$ cat config.mk
export PLATFORM = ihp-sg13g2
export DESIGN_NAME = instr_fetch_queue
export DESIGN_NICKNAME = d
export VERILOG_FILES = /design/src/rtl/instr_fetch_queue.sv
export SDC_FILE = /design/constraint.sdc
export NUM_CORES = 1
export LEC_CHECK = 0
export ABC_CLOCK_PERIOD_IN_PS = 1800
export BUFFER_PORTS_ARGS = -buffer_cell sg13g2_buf_2
export CORE_AREA = 18 18 257 260
export DETAILED_ROUTE_END_ITERATION = 10
export DIE_AREA = 0 0 275 278
export HOLD_SLACK_MARGIN = 0.03
export PLACE_DENSITY = 0.67
export SLEW_MARGIN = 40
export SYNTH_ARGS = -nofsm -noshare
export SYNTH_HDL_FRONTEND = slang
export SYNTH_SLANG_ARGS = --single-unit
$ cat constraint.sdc
create_clock -name clk -period 1.8 [get_ports clk]
set_input_delay 0.09 -clock clk [delete_from_list [all_inputs] [get_ports clk]]
set_output_delay 0.09 -clock clk [all_outputs]
set_load 0.01 [all_outputs]
$ cat src/rtl/instr_fetch_queue.sv
// Instruction prefetch queue: circular buffer of instruction/PC pairs with
// valid/ready on both sides, head opcode decode, redirect flush and delivery stats.
module instr_fetch_queue #(
  parameter int INSTR_WIDTH = 32,
  parameter int PC_WIDTH    = 32,
  parameter int DEPTH       = 4,
  parameter int CNT_WIDTH   = 16
) (
  input  logic                       clk,
  input  logic                       rst,
  input  logic                       in_valid,
  output logic                       in_ready,
  input  logic [INSTR_WIDTH-1:0]     in_instr,
  input  logic [PC_WIDTH-1:0]        in_pc,
  input  logic                       flush,
  output logic                       out_valid,
  input  logic                       out_ready,
  output logic [INSTR_WIDTH-1:0]     out_instr,
  output logic [PC_WIDTH-1:0]        out_pc,
  output logic [1:0]                 out_class,
  output logic                       out_illegal,
  output logic [$clog2(DEPTH):0]     count,
  output logic [CNT_WIDTH-1:0]       pop_cnt,
  output logic [CNT_WIDTH-1:0]       illegal_cnt
);

  localparam int PTR_W = $clog2(DEPTH);
  localparam int CW    = PTR_W + 1;
  localparam int EW    = INSTR_WIDTH + PC_WIDTH;

  localparam logic [6:0] OP_ADDI = 7'b0010011;
  localparam logic [6:0] OP_ADD  = 7'b0110011;
  localparam logic [6:0] OP_BEQ  = 7'b1100011;
  localparam logic [6:0] OP_JAL  = 7'b1101111;

  logic [EW-1:0]        mem [DEPTH];
  logic [PTR_W-1:0]     rd_ptr;
  logic [PTR_W-1:0]     wr_ptr;
  logic [CW-1:0]        count_q;
  logic [CNT_WIDTH-1:0] pop_cnt_q;
  logic [CNT_WIDTH-1:0] illegal_cnt_q;
  logic [EW-1:0]        head;
  logic                 full;
  logic                 empty;
  logic                 push;
  logic                 pop;

  assign full  = (count_q == CW'(DEPTH));
  assign empty = (count_q == '0);

  // Every output is forced low while reset is held, even before the first reset edge.
  assign in_ready  = !rst && !full;
  assign out_valid = !rst && !empty;
  assign push      = in_valid && in_ready;
  assign pop       = out_valid && out_ready;

  assign head      = mem[rd_ptr];
  assign out_instr = out_valid ? head[EW-1:PC_WIDTH] : '0;
  assign out_pc    = out_valid ? head[PC_WIDTH-1:0]  : '0;

  assign count       = rst ? '0 : count_q;
  assign pop_cnt     = rst ? '0 : pop_cnt_q;
  assign illegal_cnt = rst ? '0 : illegal_cnt_q;

  always_comb begin
    out_class   = 2'd0;
    out_illegal = 1'b0;
    if (out_valid) begin
      case (out_instr[6:0])
        OP_ADDI: out_class = 2'd0;
        OP_ADD:  out_class = 2'd1;
        OP_BEQ:  out_class = 2'd2;
        OP_JAL:  out_class = 2'd3;
        default: out_illegal = 1'b1;
      endcase
    end
  end

  // Storage is deliberately left unreset; a push that collides with a flush is dropped.
  always_ff @(posedge clk) begin
    if (push && !flush) begin
      mem[wr_ptr] <= {in_instr, in_pc};
    end
  end

  always_ff @(posedge clk) begin
    if (rst) begin
      rd_ptr        <= '0;
      wr_ptr        <= '0;
      count_q       <= '0;
      pop_cnt_q     <= '0;
      illegal_cnt_q <= '0;
    end else begin
      if (flush) begin
        rd_ptr  <= wr_ptr;
        count_q <= '0;
      end else begin
        if (push) wr_ptr <= wr_ptr + PTR_W'(1);
        if (pop)  rd_ptr <= rd_ptr + PTR_W'(1);
        if (push && !pop)      count_q <= count_q + CW'(1);
        else if (pop && !push) count_q <= count_q - CW'(1);
      end
      // A pop in a flush cycle was still consumed by the core, so it is counted.
      if (pop && (pop_cnt_q != '1)) begin
        pop_cnt_q <= pop_cnt_q + CNT_WIDTH'(1);
      end
      if (pop && out_illegal && (illegal_cnt_q != '1)) begin
        illegal_cnt_q <= illegal_cnt_q + CNT_WIDTH'(1);
      end
    end
  end

endmodule
$ cat ihp-sg13g2_excerpts/config.mk
# Excerpt of ihp-sg13g2/config.mk
# A value set with ?= is a default, which the design's own settings replace.
export DONT_USE_CELLS += \
sg13g2_lgcp_1 \
sg13g2_sighold \
sg13g2_slgcp_1 \
sg13g2_dfrbp_2
export IO_PLACER_V ?= Metal2
export IO_PLACER_H ?= Metal3
export MIN_ROUTING_LAYER    ?= Metal2
export MAX_ROUTING_LAYER    ?= Metal5
$ cat ihp-sg13g2_excerpts/tech.lef
# Excerpt of ihp-sg13g2/lef/sg13g2_tech.lef
LAYER Metal1
  TYPE ROUTING ;
  DIRECTION HORIZONTAL ;
  PITCH 0.42 ;
  WIDTH 0.16 ;
END Metal1
LAYER Metal2
  TYPE ROUTING ;
  DIRECTION VERTICAL ;
  PITCH 0.48 ;
  WIDTH 0.20 ;
END Metal2
LAYER Metal3
  TYPE ROUTING ;
  DIRECTION HORIZONTAL ;
  PITCH 0.42 ;
  WIDTH 0.20 ;
END Metal3
LAYER Metal4
  TYPE ROUTING ;
  DIRECTION VERTICAL ;
  PITCH 0.48 ;
  WIDTH 0.20 ;
END Metal4
LAYER Metal5
  TYPE ROUTING ;
  DIRECTION HORIZONTAL ;
  PITCH 0.42 ;
  WIDTH 0.20 ;
END Metal5
# Excerpt of ihp-sg13g2/lef/sg13g2_stdcell.lef
SITE CoreSite
  CLASS CORE ;
  SIZE 0.48 BY 3.78 ;
END CoreSite
$ cat ihp-sg13g2_excerpts/setRC.tcl
# Excerpt of ihp-sg13g2/setRC.tcl
# kohm/um and pF/um, for estimates until the routed wires are extracted.
set_layer_rc -layer Metal2 -resistance 2.53519E-03 -capacitance 1.69121E-04
set_layer_rc -layer Metal3 -resistance 1.54329E-03 -capacitance 1.82832E-04
set_layer_rc -layer Metal4 -resistance 6.31424E-04 -capacitance 1.66454E-04
set_layer_rc -layer Metal5 -resistance 6.84051E-04 -capacitance 8.57431E-05
set_wire_rc -signal -resistance 2.07259E-03 -capacitance 1.73072E-04
set_wire_rc -clock -resistance 2.48603E-03 -capacitance 1.44812E-04
$ cat ihp-sg13g2_excerpts/cells.lib
/* Excerpt of the cell library that the flow read, with its values unchanged. Cells: for some kinds
   of gate, the type with the most instances after synthesis of the first run. It also covers part
   of the worst setup path after synthesis of the first run. Delay tables are given for some arcs of
   that path, cut to the rows and columns near its slews and loads. Where several tables fit an
   arc's edges, the slowest sets its delay; tables that set no delay on this path are left out. The
   other tables are samples, cut to their first index points. Other cells, attributes and tables are
   omitted. */
/* ihp-sg13g2/lib/sg13g2_stdcell_typ_1p20V_25C.lib */
library (sg13g2_stdcell_typ_1p20V_25C) {
  delay_model : table_lookup;
  capacitive_load_unit (1,pf);
  leakage_power_unit : "1pW";
  time_unit : "1ns";
  voltage_unit : "1V";
  nom_temperature : 25;
  nom_voltage : 1.2;
  operating_conditions (sg13g2_stdcell_typ_1p20V_25C) {
    process : 1;
    temperature : 25;
    voltage : 1.2;
  }
  lu_table_template (TIMING_DELAY_7x7ds1) {
    variable_1 : input_net_transition;
    variable_2 : total_output_net_capacitance;
  }
  power_lut_template (passive_POWER_7x1ds1) {
    variable_1 : input_transition_time;
  }
  cell (sg13g2_a21oi_2) {
    area : 14.5152;
    pin (Y) {
      direction : "output";
      function : "!((A1*A2)+B1)";
      timing () {
        related_pin : "A2";
        timing_sense : negative_unate;
        timing_type : combinational;
        cell_rise (TIMING_DELAY_7x7ds1) {
          index_1 ("0.0186, 0.0966");
          index_2 ("0.001, 0.0468");
          values ( \
            "0.0509954, 0.185723", \
            "0.0785486, 0.218856" \
          );
        }
      }
    }
    pin (A1) {
      direction : "input";
      capacitance : 0.00581304;
    }
    pin (A2) {
      direction : "input";
      capacitance : 0.00608028;
    }
    pin (B1) {
      direction : "input";
      capacitance : 0.00564011;
    }
  }
  cell (sg13g2_and2_1) {
    area : 9.072;
    cell_leakage_power : 137.61;
    pin (X) {
      direction : "output";
      function : "(A*B)";
    }
    pin (A) {
      direction : "input";
      capacitance : 0.00254256;
    }
    pin (B) {
      direction : "input";
      capacitance : 0.00253612;
    }
  }
  cell (sg13g2_buf_1) {
    area : 7.2576;
    cell_leakage_power : 110.317;
    pin (X) {
      direction : "output";
      function : "A";
    }
    pin (A) {
      direction : "input";
      capacitance : 0.00226339;
    }
  }
  cell (sg13g2_buf_16) {
    area : 45.36;
    pin (X) {
      direction : "output";
      function : "A";
      timing () {
        related_pin : "A";
        timing_sense : positive_unate;
        timing_type : combinational;
        cell_rise (TIMING_DELAY_7x7ds1) {
          index_1 ("0.0186, 0.0966");
          index_2 ("0.001, 0.3744, 0.624");
          values ( \
            "0.0559696, 0.129942, 0.174003", \
            "0.09361, 0.168776, 0.212744" \
          );
        }
      }
    }
    pin (A) {
      direction : "input";
      capacitance : 0.0170499;
    }
  }
  cell (sg13g2_dfrbpq_1) {
    area : 48.9888;
    cell_leakage_power : 510.516;
    pin (Q) {
      direction : "output";
      function : "IQ";
    }
    pin (CLK) {
      direction : "input";
      capacitance : 0.00276968;
      internal_power () {
        rise_power (passive_POWER_7x1ds1) {
          index_1 ("0.0186, 0.0966");
          values ( \
            "0.0110468, 0.0106605" \
          );
        }
      }
    }
    pin (D) {
      direction : "input";
      capacitance : 0.00141962;
    }
    pin (RESET_B) {
      direction : "input";
      capacitance : 0.00508666;
    }
    ff (IQ,IQN) {
      clear : "RESET_B'";
      clocked_on : "CLK";
      next_state : "D";
    }
  }
  cell (sg13g2_mux2_1) {
    area : 18.144;
    cell_leakage_power : 246.339;
    pin (X) {
      direction : "output";
      function : "(!S*A0)+(S*A1)";
    }
    pin (A0) {
      direction : "input";
      capacitance : 0.00278055;
    }
    pin (A1) {
      direction : "input";
      capacitance : 0.00288461;
    }
    pin (S) {
      direction : "input";
      capacitance : 0.00505031;
    }
  }
  cell (sg13g2_mux4_1) {
    area : 38.1024;
    pin (X) {
      direction : "output";
      function : "(A0*(!S0*!S1))+(A1*(S0*!S1))+(A2*(!S0*S1))+(A3*(S0*S1))";
      timing () {
        related_pin : "S0";
        timing_sense : negative_unate;
        timing_type : combinational;
        when : "(A2 * !A3 * S1)";
        cell_fall (TIMING_DELAY_7x7ds1) {
          index_1 ("0.0186, 0.0966");
          index_2 ("0.001, 0.0234");
          values ( \
            "0.194835, 0.275779", \
            "0.234428, 0.315231" \
          );
        }
      }
    }
    pin (A0) {
      direction : "input";
      capacitance : 0.0027824;
    }
    pin (A1) {
      direction : "input";
      capacitance : 0.00275974;
    }
    pin (A2) {
      direction : "input";
      capacitance : 0.00278105;
    }
    pin (A3) {
      direction : "input";
      capacitance : 0.00284281;
    }
    pin (S0) {
      direction : "input";
      capacitance : 0.00824878;
    }
    pin (S1) {
      direction : "input";
      capacitance : 0.00501805;
    }
  }
  cell (sg13g2_nand3b_1) {
    area : 12.7008;
    pin (Y) {
      direction : "output";
      function : "!(!A_N*B*C)";
      timing () {
        related_pin : "A_N";
        timing_sense : positive_unate;
        timing_type : combinational;
        cell_fall (TIMING_DELAY_7x7ds1) {
          index_1 ("0.0186, 0.0966, 0.174");
          index_2 ("0.001, 0.0234");
          values ( \
            "0.0761481, 0.214057", \
            "0.107709, 0.245637", \
            "0.127132, 0.265134" \
          );
        }
      }
    }
    pin (A_N) {
      direction : "input";
      capacitance : 0.00222256;
    }
    pin (B) {
      direction : "input";
      capacitance : 0.00297309;
    }
    pin (C) {
      direction : "input";
      capacitance : 0.00298984;
    }
  }
  cell (sg13g2_nor2_1) {
    area : 7.2576;
    cell_leakage_power : 82.9235;
    pin (Y) {
      direction : "output";
      function : "!(A+B)";
    }
    pin (A) {
      direction : "input";
      capacitance : 0.00304068;
    }
    pin (B) {
      direction : "input";
      capacitance : 0.00291906;
    }
  }
  cell (sg13g2_xor2_1) {
    area : 14.5152;
    pin (X) {
      direction : "output";
      function : "(A^B)";
      timing () {
        related_pin : "A";
        timing_sense : non_unate;
        timing_type : combinational;
        cell_rise (TIMING_DELAY_7x7ds1) {
          index_1 ("0.0186, 0.0966, 0.174");
          index_2 ("0.001, 0.0234");
          values ( \
            "0.0587262, 0.190667", \
            "0.0873396, 0.223767", \
            "0.10485, 0.25163" \
          );
        }
      }
    }
    pin (A) {
      direction : "input";
      capacitance : 0.00574527;
    }
    pin (B) {
      direction : "input";
      capacitance : 0.00513561;
    }
  }
}
**Cells and area after synthesis of the first run, for the excerpt's cell types**

Instances and area:

| cell | count | total area (sq um) |
|---|---|---|
| dfrbpq_1 | 297 | 14549.7 |
| mux2_1 | 262 | 4753.7 |
| and2_1 | 73 | 662.3 |
| mux4_1 | 64 | 2438.6 |
| nor2_1 | 36 | 261.3 |
| buf_1 | 29 | 210.5 |
| xor2_1 | 17 | 246.8 |
| nand3b_1 | 3 | 38.1 |
| buf_16 | 2 | 90.7 |
| a21oi_2 | 2 | 29.0 |
| other types (26) | 197 | 2144.6 |
| all cells | 982 | 25425.1 |

**Slew, load and delay along the worst setup path after synthesis of the first run**

Ideal clock, no wire load.

- Path kind: register to register
- Launch clock arrival: 0.0000 ns

Arcs:

| cell | pins | transitions | input slew (ns) | load (pF) | arc delay (ns) | arrival at the output (ns) |
|---|---|---|---|---|---|---|
| dfrbpq_1 | CLK -> Q | rise -> rise | 0.0000 | 0.0173 | 0.1948 | 0.1948 |
| buf_16 | A -> X | rise -> rise | 0.0798 | 0.0761 | 0.1006 | 0.2954 |
| mux4_1 | S0 -> X | rise -> fall | 0.0352 | 0.0139 | 0.2499 | 0.5454 |
| xor2_1 | A -> X | fall -> rise | 0.0719 | 0.0082 | 0.1217 | 0.6671 |
| nor3_2 | B -> Y | rise -> fall | 0.0986 | 0.0122 | 0.0713 | 0.7384 |
| nand3b_1 | A_N -> Y | fall -> fall | 0.0459 | 0.0084 | 0.1329 | 0.8713 |
| buf_8 | A -> X | fall -> fall | 0.0998 | 0.0381 | 0.1145 | 0.9858 |
| buf_16 | A -> X | fall -> fall | 0.0323 | 0.0375 | 0.0761 | 1.0620 |
| or3_1 | B -> X | fall -> fall | 0.0234 | 0.0060 | 0.1466 | 1.2085 |
| a21oi_2 | A2 -> Y | fall -> rise | 0.0434 | 0.0014 | 0.0610 | 1.2695 |

- Data arrival time: 1.2695 ns
- Data required time: 1.6756 ns
- Setup slack: 0.4061 ns

==> flow_metrics.env, run 1 <==
export IMPL_cts_sinks=297
export IMPL_die_x_um=275
export IMPL_diodes=0
export IMPL_whs_path_depth=4
export IMPL_ios=173
export IMPL_synth_simple_area_share_pct=7.97
export IMPL_seq_area_frac_synth_pct=57.2
export IMPL_fin_skew_ps=10.9
export IMPL_vias=8712
export IMPL_final_cells=1594
export IMPL_crit_arrival_ps=1570
export IMPL_via_per_inst=5.47
export IMPL_core_area_mm2=0.0568
export IMPL_gr_total_overflow=0
export IMPL_die_area_mm2=0.0765
export IMPL_critPathKind="flop to primary output"
export IMPL_route_top_layer_used="Metal4"
export IMPL_setup_viol=0
export IMPL_drt_first_iter_violations=283
export IMPL_r2r_cells=8
export IMPL_fp_row_count=63
export IMPL_drtAntennaViolNets=0
export IMPL_synth_area_mux_share_pct=28.3
export IMPL_p_total_mw=16.9
export IMPL_nets=1661
export IMPL_synth_comb_area_leader="multiplexers"
export IMPL_dpl_cell_area_mm2=0.0291
export IMPL_max_slew_worst_pin_slew_ps=285
export IMPL_dp_cells=1479
export IMPL_hp_start="flush"
export IMPL_cts_clk_slew_worst_paths_ps=30
export IMPL_drv_fanout=0
export IMPL_cpPeakStageDelay_ps=290
export IMPL_synth_xor_area_share_pct=1.54
export IMPL_final_max_slew_viol_count=0
export IMPL_htreeDepth=3
export IMPL_cp_max_fo=8
export IMPL_end_kind="primary output"
export IMPL_metal3_length_um=21300
export IMPL_min_period_over_period_pct=92.2
export IMPL_clk_path_buf_depth=3
export IMPL_grt_pass1_vias=9872
export IMPL_first_pass_iters=4
export IMPL_die_height_um=278
export IMPL_postCtsSetupBuffers=0
export IMPL_initial_utilization_pct=44.8
export IMPL_ys_ff_latch=297
export IMPL_worstHoldPathType="primary input to flop"
export IMPL_hold_viol=0
export IMPL_synth_compound_area_share_pct=0.985
export IMPL_clock_root_buffer="buf_8"
export IMPL_cts_made_buffers=47
export IMPL_hold_ws_ps=62.4
export IMPL_slew_headroom_pct=88.6
export IMPL_r2r_end="mem[1][5]"
export IMPL_period_minus_slack_ps=1660
export IMPL_io_buffers=172
export IMPL_rsz0062_at_grt="false"
export IMPL_grt_usage_pct=7.67
export IMPL_cts_tree="done"
export IMPL_syn_area_mm2=0.0254
export IMPL_grt_first_pass_wirelength_um=69500
export IMPL_dp_slack_ps=121
export IMPL_synthFlopType="dfrbpq_1"
export IMPL_metal2_length_um=23200
export IMPL_num_tap_cells=0
export IMPL_wl_metal4_um=632
export IMPL_startpoint_type="flop"
export IMPL_tns_ps=0
export IMPL_worst_slack_ps=140
export IMPL_vdd_drop_max_v=0.00575
export IMPL_finalWeightedCongestion=0.525
export IMPL_avgSynthCellArea_um2=25.9
export IMPL_layout_drive_gt1_share_pct=17.1
export IMPL_cap_violations=0
export IMPL_power_density_mw_per_mm2=525
export IMPL_r2r_setup_slack_ps=180
export IMPL_drc=0
export IMPL_fmax_mhz=603
export IMPL_holdPathEnd="wr_ptr[0]"
export IMPL_antenna_found_initial=0
export IMPL_status="finished clean"
export IMPL_cp_required_ps=1710
export IMPL_dpl_hpwl_um=33800
export IMPL_regToRegStartpoint="count_q[0]"
export IMPL_postLayoutCoreUtil_pct=56.7
export IMPL_leakagePower_nw=1770
export IMPL_syn_inst=982
export IMPL_yosysUniqueCellTypes=36
export IMPL_syn2layout_area_growth_pct=26.7
export IMPL_wl_um=45000
export IMPL_yosys_warnings=1
export IMPL_path_cells="buf_8 -> buf_1 -> buf_2 -> buf_1 -> mux4_1 -> and2_1 -> buf_2"
export IMPL_grt_max_degree=9
export IMPL_fin_area_mm2=0.0322
export IMPL_critPathSlowestCell="mux4_1"
export IMPL_clock_latency_ps=310
export IMPL_wl_per_cell_um=28.3
==> synth_stat cells, drive strengths merged, types with 8 or more instances <==
master	number	area, um^2
nor2b	31	285
buf	74	951
mux4	64	2440
nand4	12	131
and2	73	662
xnor2	10	145
nor2	37	272
o21ai	11	99.8
dfrbpq	297	14500
mux2	262	4750
a21oi	10	102
inv	10	56.2
nand3	14	127
nor3	11	122
xor2	17	247
nand2	18	131
nand2b	8	72.6
==> cell type report <==
type / count / area [um^2]
Timing Repair Buffer: 339 / 3520
Multi-Input combinational cell: 600 / 9860
Inverter: 10 / 56.2
Sequential cell: 297 / 14600
Fill cell: 2869 / 24600
Clock buffer: 50 / 2070
Tie cell: 297 / 2160
Clock inverter: 1 / 5.44
==> placed cells by master (no fill, tap or decap), types with 3 or more instances in the layout <==
cell,Yosys,layout
nor2b_1,30,30
buf_16,2,41
xor2_1,17,17
nand2_1,18,18
buf_2,12,200
mux2_1,262,262
o21ai_1,11,11
a21o_1,3,3
nand2b_1,8,8
xnor2_1,10,10
buf_8,10,13
tiehi,1,297
or3_1,5,5
and2_1,73,72
nor3_2,3,3
dfrbpq_1,297,296
dlygate4sd3_1,0,64
mux4_1,64,64
nor3_1,8,8
inv_1,9,10
nand3_1,14,14
nand3b_1,3,3
nor2_1,36,36
and4_1,4,4
buf_1,29,64
nand4_1,12,12
buf_4,21,7
a21oi_1,8,8
==> flip-flops by register name, summed over array words and instances, names as in the netlist, named ones only <==
| register | count |
|---|---|
| pop_cnt_q | 16 |
| wr_ptr | 2 |
| mem | 256 |
| rd_ptr | 2 |
| count_q | 3 |
| illegal_cnt_q | 16 |
==> repair_timing <==
| action | CTS | global route |
|---|---|---|
| setup endpoints to repair | 31 | 22 |
| endpoints found under the hold margin | 256 | 0 |
| hold buffers | 64 | 0 |
| resized for setup | 11 | 3 |
==> kinds of logic after synthesis <==
kind of cell / Yosys count
DFF: 297
and+or+nand+nor: 222
xor gates and xnor gates: 27
muxes: 326
AOI/OAI and AO/OA: 25
other: 1
buffers and inverters: 84
==> worst max-delay path, delay by kind of cell (launching register included) <==
| family | cells | cell delay, ps |
|---|---|---|
| simple gates | 1 | 90 |
| flops | 1 | 220 |
| mux | 1 | 290 |
| buf+inv | 5 | 660 |
==> power breakdown <==
part           switching (mW)  internal [mW]
Clock                    1.92           3.67
Combinational           0.443          0.788
Sequential              0.234           9.86
==> worst max path at each step <==
stage,start,endpoint
floorplan,flop,illegal_cnt_q[13]
global placement,flop,out_pc[13]
detailed placement,flop,illegal_cnt_q[3]
CTS,flop,out_pc[17]
global route,flop,out_pc[16]
finish,flop,out_pc[25]
==> layer usage <==
metal	vias up	global-route usage (%)
Metal5	-	0
Metal4	0	0.164
Metal3	51	13.1
Metal2	3912	18.0
Metal1	4749	-
Note: power is estimated with default switching activity, not from simulation.
==> run 2, diff against run 1 <==
- ABC_AREA: not set -> 1
- CORE_AREA: 18 18 257 260 -> 18 18 262 265
- DIE_AREA: 0 0 275 278 -> 0 0 280 283
==> run 2 against run 1 <==
Flip-flop and latch count is the same. Via count up 46%. Sequential power about the same. Clock power barely moved. Non-clock buffer count is 115 higher. Area after synthesis up 3.7%. Maximum frequency down 1.5%. Wire length increased by 16%. Die area up 3.6%. Critical endpoint is now illegal_cnt_q[10].
==> flow_metrics.env, run 2 <==
export IMPL_status="finished clean"
export IMPL_p_sw_share_pct=16.6
export IMPL_cts_clk_slew_worst_paths_ps=30
export IMPL_yosysTopAreaCell="dfrbpq_1"
export IMPL_biggestRegsByFlops="mem (256), illegal_cnt_q (16), pop_cnt_q (16)"
export IMPL_synth_area_mux_share_pct=0.0688
export IMPL_whs_path_depth=3
export IMPL_num_tap_cells=0
export IMPL_fin_skew_ps=8.63
export IMPL_die_height_um=283
export IMPL_end_kind="flop"
export IMPL_syn_inst=1738
export IMPL_tns_ps=0
export IMPL_fill_cells=3296
export IMPL_drv_fanout=0
export IMPL_fp_row_count=65
export IMPL_cts_sinks=297
export IMPL_die_x_um=280
export IMPL_dpl_hpwl_um=39300
export IMPL_die_area_mm2=0.0792
export IMPL_synthFlopType="dfrbpq_1"
export IMPL_finalWeightedCongestion=0.524
export IMPL_p_int_mw=14.1
export IMPL_drt_first_iter_violations=539
export IMPL_final_max_slew_viol_count=0
export IMPL_vias=12753
export IMPL_yosysUniqueCellTypes=29
export IMPL_pwr_share_seq_pct=59.3
export IMPL_drtAntennaViolNets=0
export IMPL_critPathKind="flop to flop"
export IMPL_largest_register="mem"
export IMPL_yosys_area_top_type_share_pct=55.2
export IMPL_gr_total_overflow=0
export IMPL_fmax_mhz=593
export IMPL_power_density_mw_per_mm2=494
export IMPL_diodes=0
export IMPL_io_buffers=172
export IMPL_period_minus_slack_ps=1690
export IMPL_clk_path_buf_depth=3
export IMPL_grt_usage_pct=8.46
export IMPL_synth_simple_area_share_pct=19.6
export IMPL_max_slew_worst_pin_slew_ps=214
export IMPL_grt_pass1_vias=12963
export IMPL_fin_area_mm2=0.0342
export IMPL_r2r_cells=13
export IMPL_final_common_cell="tiehi"
export IMPL_cp_max_fo=6
export IMPL_wl_um=52100
export IMPL_setup_viol=0
export IMPL_min_period_over_period_pct=93.6
export IMPL_vdd_drop_max_v=0.0151
export IMPL_grt_max_degree=9
export IMPL_first_pass_iters=5
export IMPL_synth_comb_area_leader="simple AND/OR/NAND/NOR gates"
export IMPL_antenna_found_initial=0
export IMPL_seq_area_frac_synth_pct=55.2
export IMPL_synth_compound_area_share_pct=16.7
export IMPL_grt_first_pass_wirelength_um=82000
export IMPL_worstHoldPathType="primary input to flop"
export IMPL_ys_ff_latch=297
export IMPL_layout_drive_gt1_share_pct=13.9
export IMPL_htreeDepth=3
export IMPL_cts_tree="done"
export IMPL_nets=2485
export IMPL_switching_power_mw=2.80
export IMPL_synth_xor_area_share_pct=1.21
export IMPL_synth_common_cells="dfrbpq_1, o21ai_1, nand2_1"
export IMPL_dpl_cell_area_mm2=0.0307
export IMPL_yosysMostFrequentCell="dfrbpq_1"
export IMPL_drc=0
export IMPL_initial_utilization_pct=44.1
export IMPL_syn2layout_area_growth_pct=29.7
export IMPL_crit_arrival_ps=1860
export IMPL_largest_register_ffs=256
export IMPL_wl_per_cell_um=21.6
export IMPL_core_area_mm2=0.0598
export IMPL_startpoint_type="flop"
export IMPL_syn_area_mm2=0.0264
export IMPL_yosys_warnings=1
export IMPL_ios=173
export IMPL_avgSynthCellArea_um2=15.2
export IMPL_synthTopCellsByArea="dfrbpq_1, o21ai_1, a21oi_1, nand2_1, nand2b_1"
export IMPL_clock_latency_ps=310
export IMPL_p_clk_share_pct=33.2
export IMPL_layout_common_cells="tiehi, dfrbpq_1, o21ai_1"
export IMPL_power_frac_comb_pct=7.5
export IMPL_cp_required_ps=1980
export IMPL_cap_violations=0
export IMPL_via_per_inst=5.27
export IMPL_leakagePower_nw=1790
export IMPL_slew_headroom_pct=91.5
export IMPL_cts_made_buffers=47
export IMPL_clock_root_buffer="buf_8"
export IMPL_hold_viol=0
==> run 2: cell count changes in the layout (fill, tap and decap cells not counted), sizes merged, moves of 64 or more <==
cell    before  now
a21oi       10  213
and2        73    5
buf        325  446
inv         11  177
mux2       262    1
mux4        64    0
nand2       18  251
nand2b       8  120
nand3       14   89
nor2        37  144
o21ai       11  268
==> run 2: repair_timing <==
action	CTS	global route
endpoints found under the setup margin	52	150
hold buffers	58	0
resized for setup	26	62
endpoints found under the hold margin	211	0
setup buffers	3	13
pin swaps	2	9
==> run 2: metal layers <==
metal   global-route usage, %  vias up  wire (um)
Metal5                      0        -          0
Metal4                 0.0429        0        862
Metal3                   13.7      145      22900
Metal2                   20.7     5688      28300
Metal1                      -     6920          -
==> run 2: cells by family after synthesis <==
logic type,count (synthesis)
other,1
xor gates and xnor gates,22
DFF,297
buffers and inverters,297
muxes,1
AOI/OAI and AO/OA,484
and+or+nand+nor,636
==> run 2: stage by stage <==
step	instances	util, %	total power, mW	hold WS (ps)	setup WS (ps)
detailed placement	2293	51.4	11.2	276	10.5
CTS	2405	56.6	16.9	31.7	8.88
global placement	2293	51.4	11.2	271	54.8
global route	2418	57.2	17.4	33.8	-15.6
floorplan	2034	-	10.9	189	151
finish	2418	57.2	16.9	51.6	115
==> run 2: cell type report <==
type | count | area (um^2) | area share [%]
flip-flops and latches | 297 | 14600 | 42.6
multi-input cells | 1143 | 9970 | 29.2
repair buffers | 454 | 4450 | 13.0
tie cells | 297 | 2160 | 6.31
clock buffers | 50 | 2070 | 6.06
inverters | 176 | 976 | 2.86
clock inverters | 1 | 5.44 | 0.0159
==> run 2: worst max-delay path, cell delays in order (launching register included) <==
cell and delay, ps:
dfrbpq_2 190, nand2_2 70, nor3_2 110, nand4_1 110, buf_2 110, nor3_2 100
nand4_1 170, nor3_2 170, nand3_1 110, buf_2 100, nand2_2 90, buf_8 100
nand2_1 50, a21oi_1 60
==> run 2: worst paths after layout <==
kind	start	endpoint	slack, ps
max	illegal_cnt_q[0]	illegal_cnt_q[10]	110
min reg2reg	mem[1][45]	mem[1][45]	280
min	in_pc[6]	mem[3][6]	50
max reg2reg	illegal_cnt_q[0]	illegal_cnt_q[10]	110
==> run 2: power by group through the flow <==
| stage | registers [mW] | logic [mW] | clock network [mW] |
|---|---|---|---|
| after global routing | 10.1 | 1.43 | 5.92 |
| after CTS | 10.0 | 1.23 | 5.68 |
| after detailed placement | 10.1 | 1.14 | 0 |
| after global placement | 10.1 | 1.11 | 0 |
| after floorplan | 10.0 | 0.857 | 0 |
| final | 10.0 | 1.27 | 5.60 |
==> run 3, diff against run 2 <==
- CORE_AREA: 18 18 262 265 -> 18 18 290 239
- DIE_AREA: 0 0 280 283 -> 0 0 308 257
==> run 3 against run 2 <==
Hold slack is essentially flat. Flip-flop and latch count is the same. Sequential power is essentially flat. Register-to-register slack is essentially flat. Setup slack gained 15 ps. Combinational power is essentially flat. Total power grew 0.22%. Die area shrank 0.11%. Clock power grew 0.7%. Critical path depth shrank 2. Global-route usage grew 0.21 points.
==> flow_metrics.env, run 3 (synthesis results as in run 2) <==
export IMPL_status="finished clean"
export IMPL_end_kind="flop"
export IMPL_slew_headroom_pct=91.9
export IMPL_setup_viol=0
export IMPL_p_total_mw=16.9
export IMPL_largest_register="mem"
export IMPL_diodes=0
export IMPL_htreeDepth=3
export IMPL_vias=12864
export IMPL_nets=2495
export IMPL_die_x_um=308
export IMPL_min_period_over_period_pct=92.8
export IMPL_leakagePower_nw=1770
export IMPL_cts_made_buffers=47
export IMPL_num_tap_cells=0
export IMPL_clk_path_buf_depth=3
export IMPL_syn2layout_area_growth_pct=29.7
export IMPL_cts_tree="done"
export IMPL_grt_max_degree=9
export IMPL_initial_utilization_pct=44.3
export IMPL_cp_required_ps=1980
export IMPL_period_minus_slack_ps=1670
export IMPL_gr_total_overflow=0
export IMPL_die_area_mm2=0.0792
export IMPL_drt_first_iter_violations=503
export IMPL_hold_viol=0
export IMPL_io_buffers=172
export IMPL_first_pass_iters=5
export IMPL_wl_um=53000
export IMPL_power_density_mw_per_mm2=495
export IMPL_clock_root_buffer="buf_8"
export IMPL_biggestRegsByFlops="mem (256), illegal_cnt_q (16), pop_cnt_q (16)"
export IMPL_core_area_mm2=0.0596
export IMPL_drc=0
export IMPL_drtAntennaViolNets=0
export IMPL_cp_max_fo=8
export IMPL_postLayoutCoreUtil_pct=57.4
export IMPL_layout_common_cells="tiehi, dfrbpq_1, o21ai_1"
export IMPL_die_height_um=257
export IMPL_cts_sinks=297
export IMPL_fin_area_mm2=0.0342
export IMPL_cts_clk_slew_worst_paths_ps=30
export IMPL_grt_first_pass_wirelength_um=84000
export IMPL_antenna_found_initial=0
export IMPL_critPathKind="flop to flop"
export IMPL_grt_pass1_vias=13205
export IMPL_fmax_mhz=599
export IMPL_grt_usage_pct=8.66
export IMPL_worst_slack_ps=130
export IMPL_dpl_cell_area_mm2=0.0308
export IMPL_finalWeightedCongestion=0.486
export IMPL_startpoint_type="flop"
export IMPL_wl_per_cell_um=21.8
export IMPL_fp_row_count=58
export IMPL_largest_register_ffs=256
export IMPL_cap_violations=0
export IMPL_final_max_slew_viol_count=0
export IMPL_max_slew_worst_pin_slew_ps=204
export IMPL_fin_skew_ps=6.19
export IMPL_layout_drive_gt1_share_pct=13.3
export IMPL_drv_fanout=0
export IMPL_final_common_cell="tiehi"
export IMPL_dp_slack_ps=-7.44
export IMPL_crit_arrival_ps=1850
export IMPL_worstHoldPathType="primary input to flop"
export IMPL_ios=173
export IMPL_via_per_inst=5.30
export IMPL_clock_latency_ps=310
export IMPL_dpl_hpwl_um=40500
export IMPL_vdd_drop_max_v=0.0122
-- run 3: cell count changes in the layout (fill, tap and decap cells not counted), sizes merged --
cell,before,now
dlygate4sd3,58,64
buf,446,450
-- run 3: worst paths after layout --
| path | from | to | slack [ps] | depth (start not counted) |
|---|---|---|---|---|
| worst max-delay path | illegal_cnt_q[0] | illegal_cnt_q[10] | 130 | 11 |
| worst min-delay path | in_pc[16] | mem[3][16] | 50 | 3 |
| worst max register to register | illegal_cnt_q[0] | illegal_cnt_q[10] | 130 | 11 |
| worst min register to register | mem[0][3] | mem[0][3] | 290 | 2 |
-- run 3: metal layers --
layer	vias up	wire [um]	GRT usage (%)
Metal5	-	8	0
Metal4	4	1110	0.146
Metal3	188	23000	14.0
Metal2	5730	28800	21.2
Metal1	6942	-	-
-- run 3: timing repair --
action / 4_1_cts / 5_1_grt
hold buffers: 64 / 0
endpoints found under the setup margin: 43 / 76
pin swaps: 0 / 12
endpoints found under the hold margin: 218 / 0
setup buffers: 0 / 21
gates resized for setup: 21 / 35
cloned: 0 / 0
-- run 3: worst max-delay path: stages, from the launching register on --
cell and delay, ps:
dfrbpq_1 190, nand2_2 70, nor3_2 110, nand4_1 200, nor3_2 140, nand4_1 170
nor3_2 150, nand3_1 160, nand2_2 70, buf_4 120, nand2_1 60, a21oi_1 90
-- run 3: per-stage QoR --
step	cells	setup TNS, ps	hold slack [ps]
after floorplan	2034	0	189
after global placement	2292	0	275
after detailed placement	2292	-7.44	279
after CTS	2407	0	30.6
after global routing	2428	-12.8	45.2
final	2428	0	51.4
-- run 3: power by group --
| group | total [mW] | switching, mW | internal (mW) |
|---|---|---|---|
| combinational | 1.27 | 0.668 | 0.598 |
| sequential | 10.0 | 0.205 | 9.80 |
| clock | 5.64 | 1.97 | 3.67 |
| total | 16.9 | 2.85 | 14.1 |
-- run 3: final cells by class --
| type | instances | area, um^2 |
|---|---|---|
| multi-input combinational | 1143 | 9930 |
| fill | 3309 | 25400 |
| tie | 297 | 2160 |
| inverter | 176 | 976 |
| clock inverter | 1 | 5.44 |
| clock buffer | 50 | 2070 |
| timing repair buffer | 464 | 4490 |
| sequential | 297 | 14600 |
